File: src/rtl/arb_grant_mux.sv
// -----------------------------------------------------------------------------
// arb_grant_mux
//
// Consumer stage for a fixed-priority arbiter. Presents the per-port request
// valids to the arbiter, uses the returned one-hot grant to pick one port's
// payload and registers it into a single-entry output slot. Multi-beat bursts
// lock the block to the winning port until its last beat is accepted; the
// arbiter is bypassed for the rest of the burst.
//
// Ports
//   clk_i        clock, all state updates on the rising edge
//   rst_ni       synchronous active-low reset
//   req_valid_i  per-port request valid                  [NUM_PORTS]
//   req_data_i   per-port payload, port p at [p*DATA_W +: DATA_W]
//   req_last_i   per-port last-beat flag                  [NUM_PORTS]
//   req_ready_o  per-port accept, at most one bit set     [NUM_PORTS]
//   arb_req_o    request vector to the arbiter            [NUM_PORTS]
//   arb_gnt_i    one-hot grant from the arbiter (combinational return)
//   out_valid_o  output slot holds a beat
//   out_data_o   registered payload                       [DATA_W]
//   out_id_o     index of the source port                 [ID_W]
//   out_last_o   registered last flag
//   out_ready_i  downstream accept
//   locked_o     high while a burst holds the lock
// -----------------------------------------------------------------------------
module arb_grant_mux #(
  parameter  int NUM_PORTS = 16,
  parameter  int DATA_W    = 32,
  localparam int ID_W      = (NUM_PORTS > 1) ? $clog2(NUM_PORTS) : 1
) (
  input  logic                        clk_i,
  input  logic                        rst_ni,
  input  logic [NUM_PORTS-1:0]        req_valid_i,
  input  logic [NUM_PORTS*DATA_W-1:0] req_data_i,
  input  logic [NUM_PORTS-1:0]        req_last_i,
  output logic [NUM_PORTS-1:0]        req_ready_o,
  output logic [NUM_PORTS-1:0]        arb_req_o,
  input  logic [NUM_PORTS-1:0]        arb_gnt_i,
  output logic                        out_valid_o,
  output logic [DATA_W-1:0]           out_data_o,
  output logic [ID_W-1:0]             out_id_o,
  output logic                        out_last_o,
  input  logic                        out_ready_i,
  output logic                        locked_o
);

  typedef enum logic {IDLE, LOCKED} state_t;

  state_t                state_q, state_d;
  logic [ID_W-1:0]       lock_id_q, lock_id_d;

  logic                  can_load;
  logic                  accept;
  logic [NUM_PORTS-1:0]  gnt_valid;
  logic [NUM_PORTS-1:0]  sel;
  logic [ID_W-1:0]       sel_id;
  logic [DATA_W-1:0]     sel_data;
  logic                  sel_last;

  // The slot can take a new beat when empty or draining this cycle, which
  // gives one beat per cycle with no bubble.
  assign can_load  = rst_ni & (~out_valid_o | out_ready_i);

  // During a burst the arbiter sees no requests; its grant is ignored.
  assign arb_req_o = (rst_ni && state_q == IDLE) ? req_valid_i : '0;

  // A grant to a port that is not requesting selects nothing.
  assign gnt_valid = arb_gnt_i & req_valid_i;

  always_comb begin
    // NOTE: every always_comb output gets a default first so no path can
    // leave it unassigned and infer a latch.
    sel = '0;
    if (state_q == LOCKED) begin
      sel[lock_id_q] = 1'b1;
    end else begin
      // x & -x isolates the lowest set bit, so a malformed multi-hot grant
      // still resolves to the highest-priority (lowest-index) port.
      sel = gnt_valid & (~gnt_valid + NUM_PORTS'(1));
    end
  end

  assign req_ready_o = sel & {NUM_PORTS{can_load}};
  assign accept      = |(req_ready_o & req_valid_i);

  // Payload/last/index mux driven by the one-hot selection.
  always_comb begin
    sel_id   = '0;
    sel_data = '0;
    sel_last = 1'b0;
    for (int p = 0; p < NUM_PORTS; p++) begin
      if (sel[p]) begin
        sel_id   = ID_W'(p);
        sel_data = req_data_i[p*DATA_W +: DATA_W];
        sel_last = req_last_i[p];
      end
    end
  end

  // Lock on the first beat of a multi-beat request; release on its last beat.
  // A locked port that drops valid simply stalls the block.
  always_comb begin
    state_d   = state_q;
    lock_id_d = lock_id_q;
    case (state_q)
      IDLE: begin
        if (accept && !sel_last) begin
          state_d   = LOCKED;
          lock_id_d = sel_id;
        end
      end
      LOCKED: begin
        if (accept && sel_last) begin
          state_d = IDLE;
        end
      end
      default: state_d = IDLE;
    endcase
  end

  // NOTE: state registers use non-blocking assignments so every flop samples
  // the pre-edge values regardless of block evaluation order.
  always_ff @(posedge clk_i) begin
    if (!rst_ni) begin
      state_q     <= IDLE;
      lock_id_q   <= '0;
      out_valid_o <= 1'b0;
      out_data_o  <= '0;
      out_id_o    <= '0;
      out_last_o  <= 1'b0;
    end else begin
      state_q   <= state_d;
      lock_id_q <= lock_id_d;
      if (accept) begin
        out_valid_o <= 1'b1;
        out_data_o  <= sel_data;
        out_id_o    <= sel_id;
        out_last_o  <= sel_last;
      end else if (out_ready_i) begin
        out_valid_o <= 1'b0;
      end
    end
  end

  assign locked_o = (state_q == LOCKED);

`ifndef SYNTHESIS
  a_ready_onehot: assert property (@(posedge clk_i) disable iff (!rst_ni)
    $onehot0(req_ready_o));

  a_gnt_onehot: assert property (@(posedge clk_i) disable iff (!rst_ni)
    (state_q == IDLE) |-> $onehot0(arb_gnt_i));

  for (genvar p = 0; p < NUM_PORTS; p++) begin : g_hold
    a_data_hold: assert property (@(posedge clk_i) disable iff (!rst_ni)
      (req_valid_i[p] && !req_ready_o[p]) |=> $stable(req_data_i[p*DATA_W +: DATA_W]));
  end
`endif

endmodule
File: config.mk
export PLATFORM = ihp-sg13g2
export DESIGN_NAME = arb_grant_mux
export DESIGN_NICKNAME = d
export VERILOG_FILES = /design/src/rtl/arb_grant_mux.sv
export SDC_FILE = /design/constraint.sdc
export NUM_CORES = 1
export LEC_CHECK = 0
export CAP_MARGIN = 20
export CORE_MARGIN = 25
export CORE_UTILIZATION = 30
export DETAILED_ROUTE_END_ITERATION = 12
export DONT_BUFFER_PORTS = 1
export PLACE_DENSITY = 0.48
export SYNTH_ARGS = -nofsm -noshare
export SYNTH_HDL_FRONTEND = slang
export SYNTH_SLANG_ARGS = --single-unit
export TNS_END_PERCENT = 1
File: constraint.sdc
create_clock -name clk_i -period 4.7 [get_ports clk_i]
set_input_delay 1.175 -clock clk_i [delete_from_list [all_inputs] [get_ports clk_i]]
set_output_delay 1.175 -clock clk_i [all_outputs]
set_load 0.01 [all_outputs]
==> results of run 1 <==
-- registers in the layout, indices dropped and copies added (netlist names) --
| signal | flops |
|---|---|
| out_last_o | 1 |
| out_id_o | 4 |
| lock_id_q | 4 |
| out_data_o | 32 |
| locked_o | 1 |
| out_valid_o | 1 |
-- cell type report --
class,count,area [um2],share of cell area
Clock buffer,9,212,0.0203
Multi-Input combinational cell,663,7030,0.671
Timing Repair Buffer,99,728,0.0695
Sequential cell,43,2110,0.201
Tie cell,43,312,0.0298
Clock inverter,5,27.2,0.00260
Inverter,10,54.4,0.00520
-- critical path: stages --
cell and delay [ps]:
sg13g2_a221oi_1 350, sg13g2_nand4_1 390, sg13g2_nor4_1 220, sg13g2_or2_1 170, sg13g2_nor2b_1 200
-- cells in the mapped netlist, types with 2 or more instances --
cell / n
sg13g2_a21o_1: 6
sg13g2_a21oi_1: 69
sg13g2_a221oi_1: 73
sg13g2_a22oi_1: 172
sg13g2_and2_1: 84
sg13g2_and4_1: 40
sg13g2_buf_1: 72
sg13g2_buf_2: 19
sg13g2_buf_4: 7
sg13g2_buf_8: 2
sg13g2_dfrbpq_1: 43
sg13g2_inv_1: 10
sg13g2_mux2_1: 4
sg13g2_nand2_1: 22
sg13g2_nand2b_1: 9
sg13g2_nand3_1: 15
sg13g2_nand3b_1: 3
sg13g2_nand4_1: 39
sg13g2_nor2_1: 32
sg13g2_nor2b_1: 14
sg13g2_nor3_1: 14
sg13g2_nor4_1: 6
sg13g2_o21ai_1: 42
sg13g2_or2_1: 13
sg13g2_or3_1: 2
-- layer usage --
layer / GRT usage / vias to the layer above
Metal1: - / 3353
Metal2: 0.286 / 3871
Metal3: 0.236 / 519
Metal4: 0.00929 / 26
Metal5: 0.000573 / -
-- power by group through the flow --
stage	sequential (W)	clock, W	combinational, W
floorplan	0.000593	0	0.000257
global placement	0.000621	0	0.000331
detailed placement	0.000620	0	0.000332
CTS	0.000616	0.000260	0.000333
global route	0.000619	0.000274	0.000373
finish	0.000614	0.000252	0.000337
-- through the flow --
| stage | worst slack (ps) | hold slack (ps) | cell area [um2] |
|---|---|---|---|
| 6_report | 1030 | 357 | 10500 |
| 5_1_grt | 949 | 377 | 10500 |
| 4_1_cts | 1060 | 360 | 10500 |
| 3_5_place_dp | 1060 | 350 | 10200 |
| 3_3_place_gp | 1050 | 352 | 10200 |
| 2_1_floorplan | 1220 | 307 | 10300 |
-- worst max path at each step --
stage	from	endpoint	slack (ps)	cells after the start
after floorplan	req_valid_i[7]	req_ready_o[15]	1220	10
after global placement	arb_gnt_i[0]	req_ready_o[15]	1050	5
after detailed placement	arb_gnt_i[0]	req_ready_o[15]	1060	5
after CTS	arb_gnt_i[0]	req_ready_o[15]	1060	5
after global routing	arb_gnt_i[0]	req_ready_o[14]	950	5
final	arb_gnt_i[0]	req_ready_o[15]	1030	5
-- cells by family after synthesis --
family | after synthesis | share of synthesized area
compound gates | 362 | 0.400
simple gates | 297 | 0.293
other cells | 1 | 0.000723
buf+inv | 110 | 0.0895
mux | 4 | 0.00723
flops | 43 | 0.210
==> run summary, run 1 <==
## STA
* 0 — Setup-failing EPs final
* 0.781 — share of the clock period used by the worst path after layout
* 502 ps — measured slew at the worst slew-check pin
* 272 MHz — peak clock frequency supported by timing
* 0 ps — Setup Total Neg Slack
* 4.29 ps — Worst Skew
* 0 — pins over their fanout limit
* no — RSZ-0062 raised after global routing
* 0 — count of final max-slew check failures
* 0.800 — Max transition margin
* 0 — final hold violations
* 3670 ps — minimum clock period after layout

## Layout
* 2312 — filler cell count in the final layout
* sg13g2_a22oi_1 (172), sg13g2_buf_1 (97), sg13g2_and2_1 (84) — most frequent cells in the layout
* 872 — final cell count without fillers
* 0.316 — final core utilization
* 1432 — Post-layout nets
* 4.26% — layout overhead on the synthesized area
* sg13g2_a22oi_1 — commonest non-fill, non-tap cell in the layout
* 0.0161 — fraction of layout cells with a size suffix above 1
* 0 — number of diodes

## Logic synthesis
* 12.3 um2 — Avg Synthesized Cell Area
* 0.210 — Synth top area share
* 1 — number of synthesis warnings
* 0.0100 mm2 — total standard cell area after synthesis
* 30 — count of different cell masters after synthesis
* sg13g2_dfrbpq_1 — cell accounting for the most synthesized area
* 0.210 — sequential-to-total area share from yosys stat
* 43 — Synth Register Bits
* sg13g2_dfrbpq_1 (21%), sg13g2_a22oi_1 (19%), sg13g2_a221oi_1 (11%) — leading post-synthesis cells by cell area
* 817 — Mapped Cells
* sg13g2_dfrbpq_1 — ys flop type

## Power
* 0.300 — net switching fraction of the power
* 115 mW/mm2 — Power Dens Cells
* 0.510 — part of the total power dissipated in sequential elements
* 1430 nW — LEAKAGE
* 0.209 — Clk network pwr share
* 992 uV — worst vdd ir
* 0.000841 W — internal power consumption
* 0.280 — combinational power share
* 0.000361 W — reported net switching power
* 0.00120 W — Pwr Total

## Detailed routing
* 24100 um — Metal2 wire length
* 65.4 um — routed len/inst
* 57000 um — wirelength, routed
* 5 — first-pass iteration count of the detailed router
* 8.91 — via/cell ratio
* 0 — post-route DRC violation count
* 7769 — total via count after detailed routing
* 0 — number of antenna-violating nets in the routed design
* Metal5 — Max Used Layer
* 28600 um — length of routed Metal3 wiring
* 4060 um — routed wire length on Metal4
* 913 — drt initial violations

## Job
* 0 — number of max-cap violations

## Worst hold path
* 2 — Hold Path Depth
* out_id_o[1] — Hold Startpoint
* out_id_o[1] — hold path endpoint
* flip-flop to flip-flop — kind of path behind the tightest hold check

## Floorplan
* 48 — placement row count
* 0.303 — starting density of the core
* 0.0543 mm2 — die area
* 0.0331 mm2 — floorplan core area
* 634 — Boundary Pins
* 0 — Tap Count
* 233 um — die width
* 233 um — Die Height

## CTS
* 0 — total of cells resized after clock tree synthesis
* 0 — quantity of hold-fixing buffers added after cts
* built — CTS tree
* 3 — number of levels the H-tree was split into
* 2 — clk buf depth
* 180 ps — clock latency at the later pin of the worst-skew pair
* 43 — clk sink count
* 30 ps — clock-pin slew reported for the worst setup and hold paths after clock tree synthesis
* 0 — Setup Fix Bufs, Post-CTS
* 9 — TritonCTS buffer count
* sg13g2_buf_8 — Root Buffer Master

## Place
* 0 — number of buffers added on ports
* 50800 um — HPWL after detailed placement
* 0.704 — routability congestion estimate from global placement
* 858 — number of placed instances with taps included

## Status
* finished clean — outcome

## Critical path
* locked_o — launching point of the worst reg2reg path
* input port — kind of start point of the critical path
* 2000 ps — register-to-register path setup slack
* input port to output port — Crit Path Category
* 2500 ps — critical path arrival
* 12 — cells on worst reg2reg path
* output port — Critical Path Sink Type
* 3520 ps — Crit path required time
* out_data_o[12] — endpoint of the most critical register-to-register path
* 6 — highest fanout seen on the critical path

## Global routing
* 75200 um — wire length of the first global-routing pass
* 0 — total congestion overflow
* 0.131 — Tot GR Track Use
* 0 — number of antenna violations at the first check in global routing
* 7611 — number of global-route vias before repair
* 36 — maximum number of pins on one net before global-route repair

Power figures use the tool's default switching activity.
==> inputs of run 2 (changes only) <==
- ABC_AREA: not set -> 1
- PLACE_DENSITY: 0.48 -> 0.5
- clock period: 4.7 -> 3 ns (I/O delays scaled with it)
==> run summary, run 2 <==
## Status
* finished clean — outcome, unchanged

## Detailed routing
* 53.0 um — routed len/inst, was 65.4 um
* 27300 um — Metal2 wire length, was 24100 um
* 5 — first-pass iteration count of the detailed router, unchanged
* 832 — drt initial violations, was 913
* 28000 um — length of routed Metal3 wiring, was 28600 um
* 4650 um — routed wire length on Metal4, was 4060 um
* 0 — number of antenna-violating nets in the routed design, unchanged
* 7.30 — via/cell ratio, was 8.91
* 8348 — total via count after detailed routing, was 7769
* 0 — post-route DRC violation count, unchanged
* 60600 um — wirelength, routed, was 57000 um

## STA
* 0.907 — share of the clock period used by the worst path after layout
* 0 — pins over their fanout limit, unchanged
* 0 — count of final max-slew check failures, unchanged
* 0 — Setup-failing EPs final, unchanged
* 356 ps — measured slew at the worst slew-check pin, was 502 ps
* 2720 ps — minimum clock period after layout
* 368 MHz — peak clock frequency supported by timing
* 2.72 ps — Worst Skew, was 4.29 ps
* no — RSZ-0062 raised after global routing, unchanged
* 0 — final hold violations, unchanged
* 0 ps — Setup Total Neg Slack, unchanged
* 0.858 — Max transition margin, was 0.800

## Place
* 55400 um — HPWL after detailed placement, was 50800 um
* 0.745 — routability congestion estimate from global placement, was 0.704
* 0 — number of buffers added on ports, unchanged

## Global routing
* 0 — number of antenna violations at the first check in global routing, unchanged
* 8336 — number of global-route vias before repair, was 7611
* 0.135 — Tot GR Track Use, was 0.131
* 0 — total congestion overflow, unchanged
* 35 — maximum number of pins on one net before global-route repair, was 36
* 80500 um — wire length of the first global-routing pass, was 75200 um

## Logic synthesis
* 10.2 um2 — Avg Synthesized Cell Area, was 12.3 um2
* sg13g2_nand2_1 (24%), sg13g2_dfrbpq_1 (20%), sg13g2_nand3_1 (8.1%) — leading post-synthesis cells by cell area, was sg13g2_dfrbpq_1 (21%), sg13g2_a22oi_1 (19%), sg13g2_a221oi_1 (11%)
* 1 — number of synthesis warnings, unchanged
* 26 — count of different cell masters after synthesis, was 30
* 0.0107 mm2 — total standard cell area after synthesis, was 0.0100 mm2
* sg13g2_dfrbpq_1 — ys flop type, unchanged
* sg13g2_nand2_1 — most frequent cell after synthesis, was sg13g2_a22oi_1
* 0.243 — Synth top area share, was 0.210
* 0.197 — sequential-to-total area share from yosys stat, was 0.210
* 1045 — Mapped Cells, was 817
* 43 — Synth Register Bits, unchanged
* sg13g2_nand2_1 — cell accounting for the most synthesized area, was sg13g2_dfrbpq_1
* sg13g2_nand2_1 (357), sg13g2_nand3_1 (95), sg13g2_nor2b_1 (64) — synth cell count leaders, was sg13g2_a22oi_1 (172), sg13g2_and2_1 (84), sg13g2_a221oi_1 (73)

## Floorplan
* 239 um — Die Height, was 233 um
* 239 um — die width, was 233 um
* 0.0348 mm2 — floorplan core area, was 0.0331 mm2
* 634 — Boundary Pins, unchanged
* 0 — Tap Count, unchanged
* 49 — placement row count, was 48
* 0.0569 mm2 — die area, was 0.0543 mm2
* 0.307 — starting density of the core, was 0.303

## Critical path
* input port to output port — Crit Path Category, unchanged
* 7 — highest fanout seen on the critical path, was 6
* 1970 ps — critical path arrival, was 2500 ps
* 2250 ps — Crit path required time, was 3520 ps
* input port — kind of start point of the critical path, unchanged
* output port — Critical Path Sink Type, unchanged
* arb_gnt_i[1] — source of the critical timing path, was arb_gnt_i[0]
* locked_o — launching point of the worst reg2reg path, unchanged

## Layout
* 1704 — Post-layout nets, was 1432
* 0 — number of diodes, unchanged
* out_data_o — register with the most flip-flops, unchanged
* sg13g2_nand2_1 (357), sg13g2_buf_1 (103), sg13g2_nand3_1 (95) — most frequent cells in the layout, was sg13g2_a22oi_1 (172), sg13g2_buf_1 (97), sg13g2_and2_1 (84)
* out_data_o x32, lock_id_q x4, out_id_o x4 — largest registers, unchanged
* 2490 — filler cell count in the final layout, was 2312
* 32 — max reg flops, unchanged
* sg13g2_nand2_1 — commonest non-fill, non-tap cell in the layout, was sg13g2_a22oi_1
* 7.77% — layout overhead on the synthesized area, was 4.26%
* 0.0323 — fraction of layout cells with a size suffix above 1, was 0.0161

## Power
* 0.00203 W — Pwr Total, was 0.00120 W
* 176 mW/mm2 — Power Dens Cells, was 115 mW/mm2
* 1940 uV — worst vdd ir, was 992 uV
* 1470 nW — LEAKAGE, was 1430 nW

## CTS
* 170 ps — clock latency at the later pin of the worst-skew pair, was 180 ps
* 9 — TritonCTS buffer count, unchanged
* 3 — number of levels the H-tree was split into, unchanged
* 43 — clk sink count, unchanged
* 0 — total of cells resized after clock tree synthesis, unchanged
* 2 — clk buf depth, unchanged
* built — CTS tree, unchanged
* 30 ps — clock-pin slew reported for the worst setup and hold paths after clock tree synthesis, about the same
* 0 — quantity of hold-fixing buffers added after cts, unchanged
* 0 — Setup Fix Bufs, Post-CTS, unchanged
* sg13g2_buf_8 — Root Buffer Master, unchanged

## Job
* 0 — number of max-cap violations, unchanged

## Worst hold path
* flip-flop to flip-flop — kind of path behind the tightest hold check, unchanged
* out_data_o[5] — Hold Startpoint, was out_id_o[1]

==> run 2: cell count changes after synthesis, moves of 19 or more <==
cell,before,now
sg13g2_nor2b_1,14,64
sg13g2_a221oi_1,73,31
sg13g2_and4_1,40,0
sg13g2_a22oi_1,172,62
sg13g2_nor2_1,32,63
sg13g2_inv_1,10,37
sg13g2_nand3_1,15,95
sg13g2_nor3_1,14,33
sg13g2_buf_1,72,53
sg13g2_nand2_1,22,357
sg13g2_and2_1,84,17
==> run 2: power breakdown <==
part | total, W | switching [W] | internal (W)
clock | 0.000382 | 0.000155 | 0.000225
combinational | 0.000660 | 0.000436 | 0.000224
sequential | 0.000984 | 0.0000837 | 0.000900
total | 0.00203 | 0.000675 | 0.00135
==> run 2: layout make-up <==
cell class | count | area (um2) | share of cell area
Clock buffer | 9 | 212 | 0.0185
Clock inverter | 5 | 27.2 | 0.00237
Multi-Input combinational cell | 883 | 7680 | 0.668
Sequential cell | 43 | 2110 | 0.183
Tie cell | 43 | 312 | 0.0271
Inverter | 39 | 216 | 0.0188
Timing Repair Buffer | 122 | 947 | 0.0824
==> run 2: critical path, cell delays in order <==
cell            delay, ps
sg13g2_nand2_1         50
sg13g2_nand3_1        100
sg13g2_nor3_2         140
sg13g2_nand3_1        160
sg13g2_nor3_2         220
sg13g2_nand4_1        170
sg13g2_nand2_1        150
sg13g2_inv_1           80
sg13g2_nor2_1          60
sg13g2_buf_2          100
==> run 2: final timing paths <==
| kind | to | cells after the start | slack [ps] |
|---|---|---|---|
| worst max-delay path | req_ready_o[13] | 10 | 280 |
| worst min-delay path | out_data_o[5] | 2 | 350 |
| worst max register to register | out_data_o[29] | 14 | 580 |
| worst min register to register | out_data_o[5] | 2 | 350 |
==> run 2: kinds of logic after synthesis <==
logic type             share of synthesized area
and+or+nand+nor                            0.536
AOI/OAI and AO/OA                          0.184
buffers and inverters                     0.0823
DFF                                        0.197
other                                   0.000680
==> run 2: layer usage <==
| metal | share of wire | track usage | up-vias |
|---|---|---|---|
| Metal1 | - | - | 3787 |
| Metal2 | 0.45 | 0.308 | 4048 |
| Metal4 | 0.077 | 0.0132 | 30 |
| Metal3 | 0.46 | 0.223 | 483 |
| Metal5 | 0.0097 | 0.00397 | - |
==> run 2: metrics by stage <==
step	worst slack (ps)	hold slack, ps	instances	util	instance area [um2]
4_1_cts	257	358	1144	0.331	11500
3_3_place_gp	170	345	1130	0.324	11300
5_1_grt	84.0	380	1144	0.331	11500
6_report	280	351	1144	0.331	11500
3_5_place_dp	155	348	1130	0.324	11300
2_1_floorplan	383	308	1087	-	11000
==> inputs of run 3 (changes only) <==
- ABC_AREA: 1 -> not set
- CORE_ASPECT_RATIO: not set -> 0.7
==> run summary, run 3 (synthesis results as in run 1) <==
## CTS
* 0 — Setup Fix Bufs, Post-CTS, unchanged
* sg13g2_buf_8 — Root Buffer Master, unchanged
* 9 — TritonCTS buffer count, unchanged
* 190 ps — clock latency at the later pin of the worst-skew pair, was 170 ps
* 0 — quantity of hold-fixing buffers added after cts, unchanged
* 43 — clk sink count, unchanged
* 30 ps — clock-pin slew reported for the worst setup and hold paths after clock tree synthesis, about the same
* 2 — clk buf depth, unchanged
* built — CTS tree, unchanged
* 0 — total of cells resized after clock tree synthesis, unchanged
* 3 — number of levels the H-tree was split into, unchanged

## Detailed routing
* 7714 — total via count after detailed routing, was 8348
* 65.4 um — routed len/inst, was 53.0 um
* 4 — first-pass iteration count of the detailed router, was 5
* 8.66 — via/cell ratio, was 7.30
* 716 — drt initial violations, was 832
* 0 — number of antenna-violating nets in the routed design, unchanged
* 58200 um — wirelength, routed, was 60600 um
* 0 — post-route DRC violation count, unchanged

## Floorplan
* 203 um — Die Height, was 239 um
* 0 — Tap Count, unchanged
* 0.0546 mm2 — die area, was 0.0569 mm2
* 0.305 — starting density of the core, was 0.307
* 40 — placement row count, was 49
* 634 — Boundary Pins, unchanged
* 269 um — die width, was 239 um
* 0.0329 mm2 — floorplan core area, was 0.0348 mm2

## Worst hold path
* 2 — Hold Path Depth, unchanged
* lock_id_q[2] — hold path endpoint, was out_data_o[5]
* lock_id_q[2] — Hold Startpoint, was out_data_o[5]
* flip-flop to flip-flop — kind of path behind the tightest hold check, unchanged

## Power
* 0.304 — net switching fraction of the power, was 0.333
* 179 mW/mm2 — Power Dens Cells, was 176 mW/mm2
* 0.283 — combinational power share, was 0.326
* 0.213 — Clk network pwr share, was 0.188
* 0.00132 W — internal power consumption, was 0.00135 W
* 0.505 — part of the total power dissipated in sequential elements, was 0.486
* 0.000580 W — reported net switching power, was 0.000675 W
* 3480 uV — worst vdd ir, was 1940 uV
* 1410 nW — LEAKAGE, was 1470 nW
* 0.00191 W — Pwr Total, was 0.00203 W

## Place
* 877 — number of placed instances with taps included, was 1130
* 51900 um — HPWL after detailed placement, was 55400 um
* 0.788 — routability congestion estimate from global placement, was 0.745
* 0 — number of buffers added on ports, unchanged
* 0.0104 mm2 — cell area after placement, was 0.0113 mm2

## Critical path
* input port — kind of start point of the critical path, unchanged
* out_data_o[11] — endpoint of the most critical register-to-register path, was out_data_o[29]
* simple AND/OR/NAND/NOR gates — critical path's top delay family, unchanged
* 320 ps — slowest cell delay on critical path, was 220 ps
* sg13g2_nor2b_1 — cell type of the slowest stage on the worst timing path, was sg13g2_nor3_2
* 770 ps — register-to-register path setup slack, was 580 ps
* 2250 ps — Crit path required time, about the same
* input port to output port — Crit Path Category, unchanged
* 10 — cells on worst reg2reg path, was 14
* 2010 ps — critical path arrival, was 1970 ps
* output port — Critical Path Sink Type, unchanged
* 6 — highest fanout seen on the critical path, was 7
* locked_o — launching point of the worst reg2reg path, unchanged
* 1 — sum of buffers and inverters on the critical path, was 2
* a22oi_1 -> nand3_1 -> buf_1 -> nor3_1 -> or2_1 -> nor2b_1 — cells along the critical path, was nand2_1 -> nand3_1 -> nor3_2 -> nand3_1 -> nor3_2 -> nand4_1 -> nand2_1 -> inv_1 -> nor2_1 -> buf_2

## STA
* 316 ps — post-route worst hold slack, was 351 ps
* 0 — Setup-failing EPs final, unchanged
* 0.922 — share of the clock period used by the worst path after layout, was 0.907
* 0 — final hold violations, unchanged
* 0 ps — Setup Total Neg Slack, unchanged
* 0 — count of final max-slew check failures, unchanged
* 4.93 ps — Worst Skew, was 2.72 ps
* 0 — pins over their fanout limit, unchanged
* 393 ps — measured slew at the worst slew-check pin, was 356 ps
* 2760 ps — minimum clock period after layout, was 2720 ps
* no — RSZ-0062 raised after global routing, unchanged
* 362 MHz — peak clock frequency supported by timing, was 368 MHz
* 0.843 — Max transition margin, was 0.858

## Layout
* sg13g2_a22oi_1 (172), sg13g2_buf_1 (104), sg13g2_and2_1 (84) — most frequent cells in the layout, was sg13g2_nand2_1 (357), sg13g2_buf_1 (103), sg13g2_nand3_1 (95)
* out_data_o x32, lock_id_q x4, out_id_o x4 — largest registers, unchanged
* 1451 — Post-layout nets, was 1704
* 6.00% — layout overhead on the synthesized area, was 7.77%
* out_data_o — register with the most flip-flops, unchanged
* 891 — final cell count without fillers, was 1144
* 2292 — filler cell count in the final layout, was 2490
* 0 — number of diodes, unchanged
* 0.00703 mm2 — area used by multi-input combinational logic, was 0.00768 mm2
* sg13g2_a22oi_1 — commonest non-fill, non-tap cell in the layout, was sg13g2_nand2_1
* 32 — max reg flops, unchanged
* 0.0292 — fraction of layout cells with a size suffix above 1, was 0.0323
* 0.0106 mm2 — fin area, was 0.0115 mm2
* 0.00211 mm2 — Register Area, unchanged

## Global routing
* 7618 — number of global-route vias before repair, was 8336
* 36 — maximum number of pins on one net before global-route repair, was 35
* 76600 um — wire length of the first global-routing pass, was 80500 um
* 0.133 — Tot GR Track Use, was 0.135
* 0 — number of antenna violations at the first check in global routing, unchanged
* 0 — total congestion overflow, unchanged

## Status
* finished clean — outcome, unchanged

## Job
* 0 — number of max-cap violations, unchanged

==> run 3: final cells by class <==
cell class                      instances  area share
Sequential cell                        43       0.198
Clock buffer                            9      0.0199
Inverter                               10     0.00511
Multi-Input combinational cell        663       0.660
Clock inverter                          5     0.00256
Tie cell                               43      0.0293
Timing Repair Buffer                  118      0.0847
==> run 3: worst max path at each step <==
stage	startpoint	endpoint	slack, ps	cells after the start
global placement	arb_gnt_i[4]	out_data_o[24]	260	11
finish	arb_gnt_i[4]	req_ready_o[12]	240	6
global route	arb_gnt_i[2]	req_ready_o[12]	140	6
detailed placement	arb_gnt_i[2]	out_data_o[24]	190	11
floorplan	req_valid_i[7]	req_ready_o[15]	370	10
CTS	arb_gnt_i[4]	req_ready_o[12]	270	6
==> run 3: metal layers <==
metal | vias to the layer above | track usage | routed length [um]
Metal3 | 448 | 0.248 | 30200
Metal4 | 13 | 0.00267 | 2580
Metal2 | 3855 | 0.283 | 25300
Metal1 | 3398 | - | -
Metal5 | - | 0.000439 | 127
==> run 3: worst reg2reg max path, stage delays in order, from the launching register on <==
cell	delay, ps
sg13g2_dfrbpq_1	210
sg13g2_buf_1	190
sg13g2_nand3b_1	260
sg13g2_or2_1	160
sg13g2_o21ai_1	70
sg13g2_buf_1	240
sg13g2_buf_1	250
sg13g2_buf_1	230
sg13g2_buf_1	230
sg13g2_a221oi_1	140
sg13g2_a21oi_1	100
==> run 3: power by group through the flow <==
stage | clock network (W) | logic (W) | registers (W)
after floorplan | 0 | 0.000403 | 0.000929
after global placement | 0 | 0.000528 | 0.000970
after detailed placement | 0 | 0.000526 | 0.000969
after CTS | 0.000422 | 0.000529 | 0.000962
after global routing | 0.000446 | 0.000595 | 0.000966
final | 0.000405 | 0.000539 | 0.000961
==> run 3: per-stage QoR <==
stage | utilization | setup WS [ps]
after floorplan | - | 374
after global placement | 0.316 | 256
after detailed placement | 0.316 | 195
after CTS | 0.323 | 272
after global routing | 0.323 | 140
final | 0.323 | 235
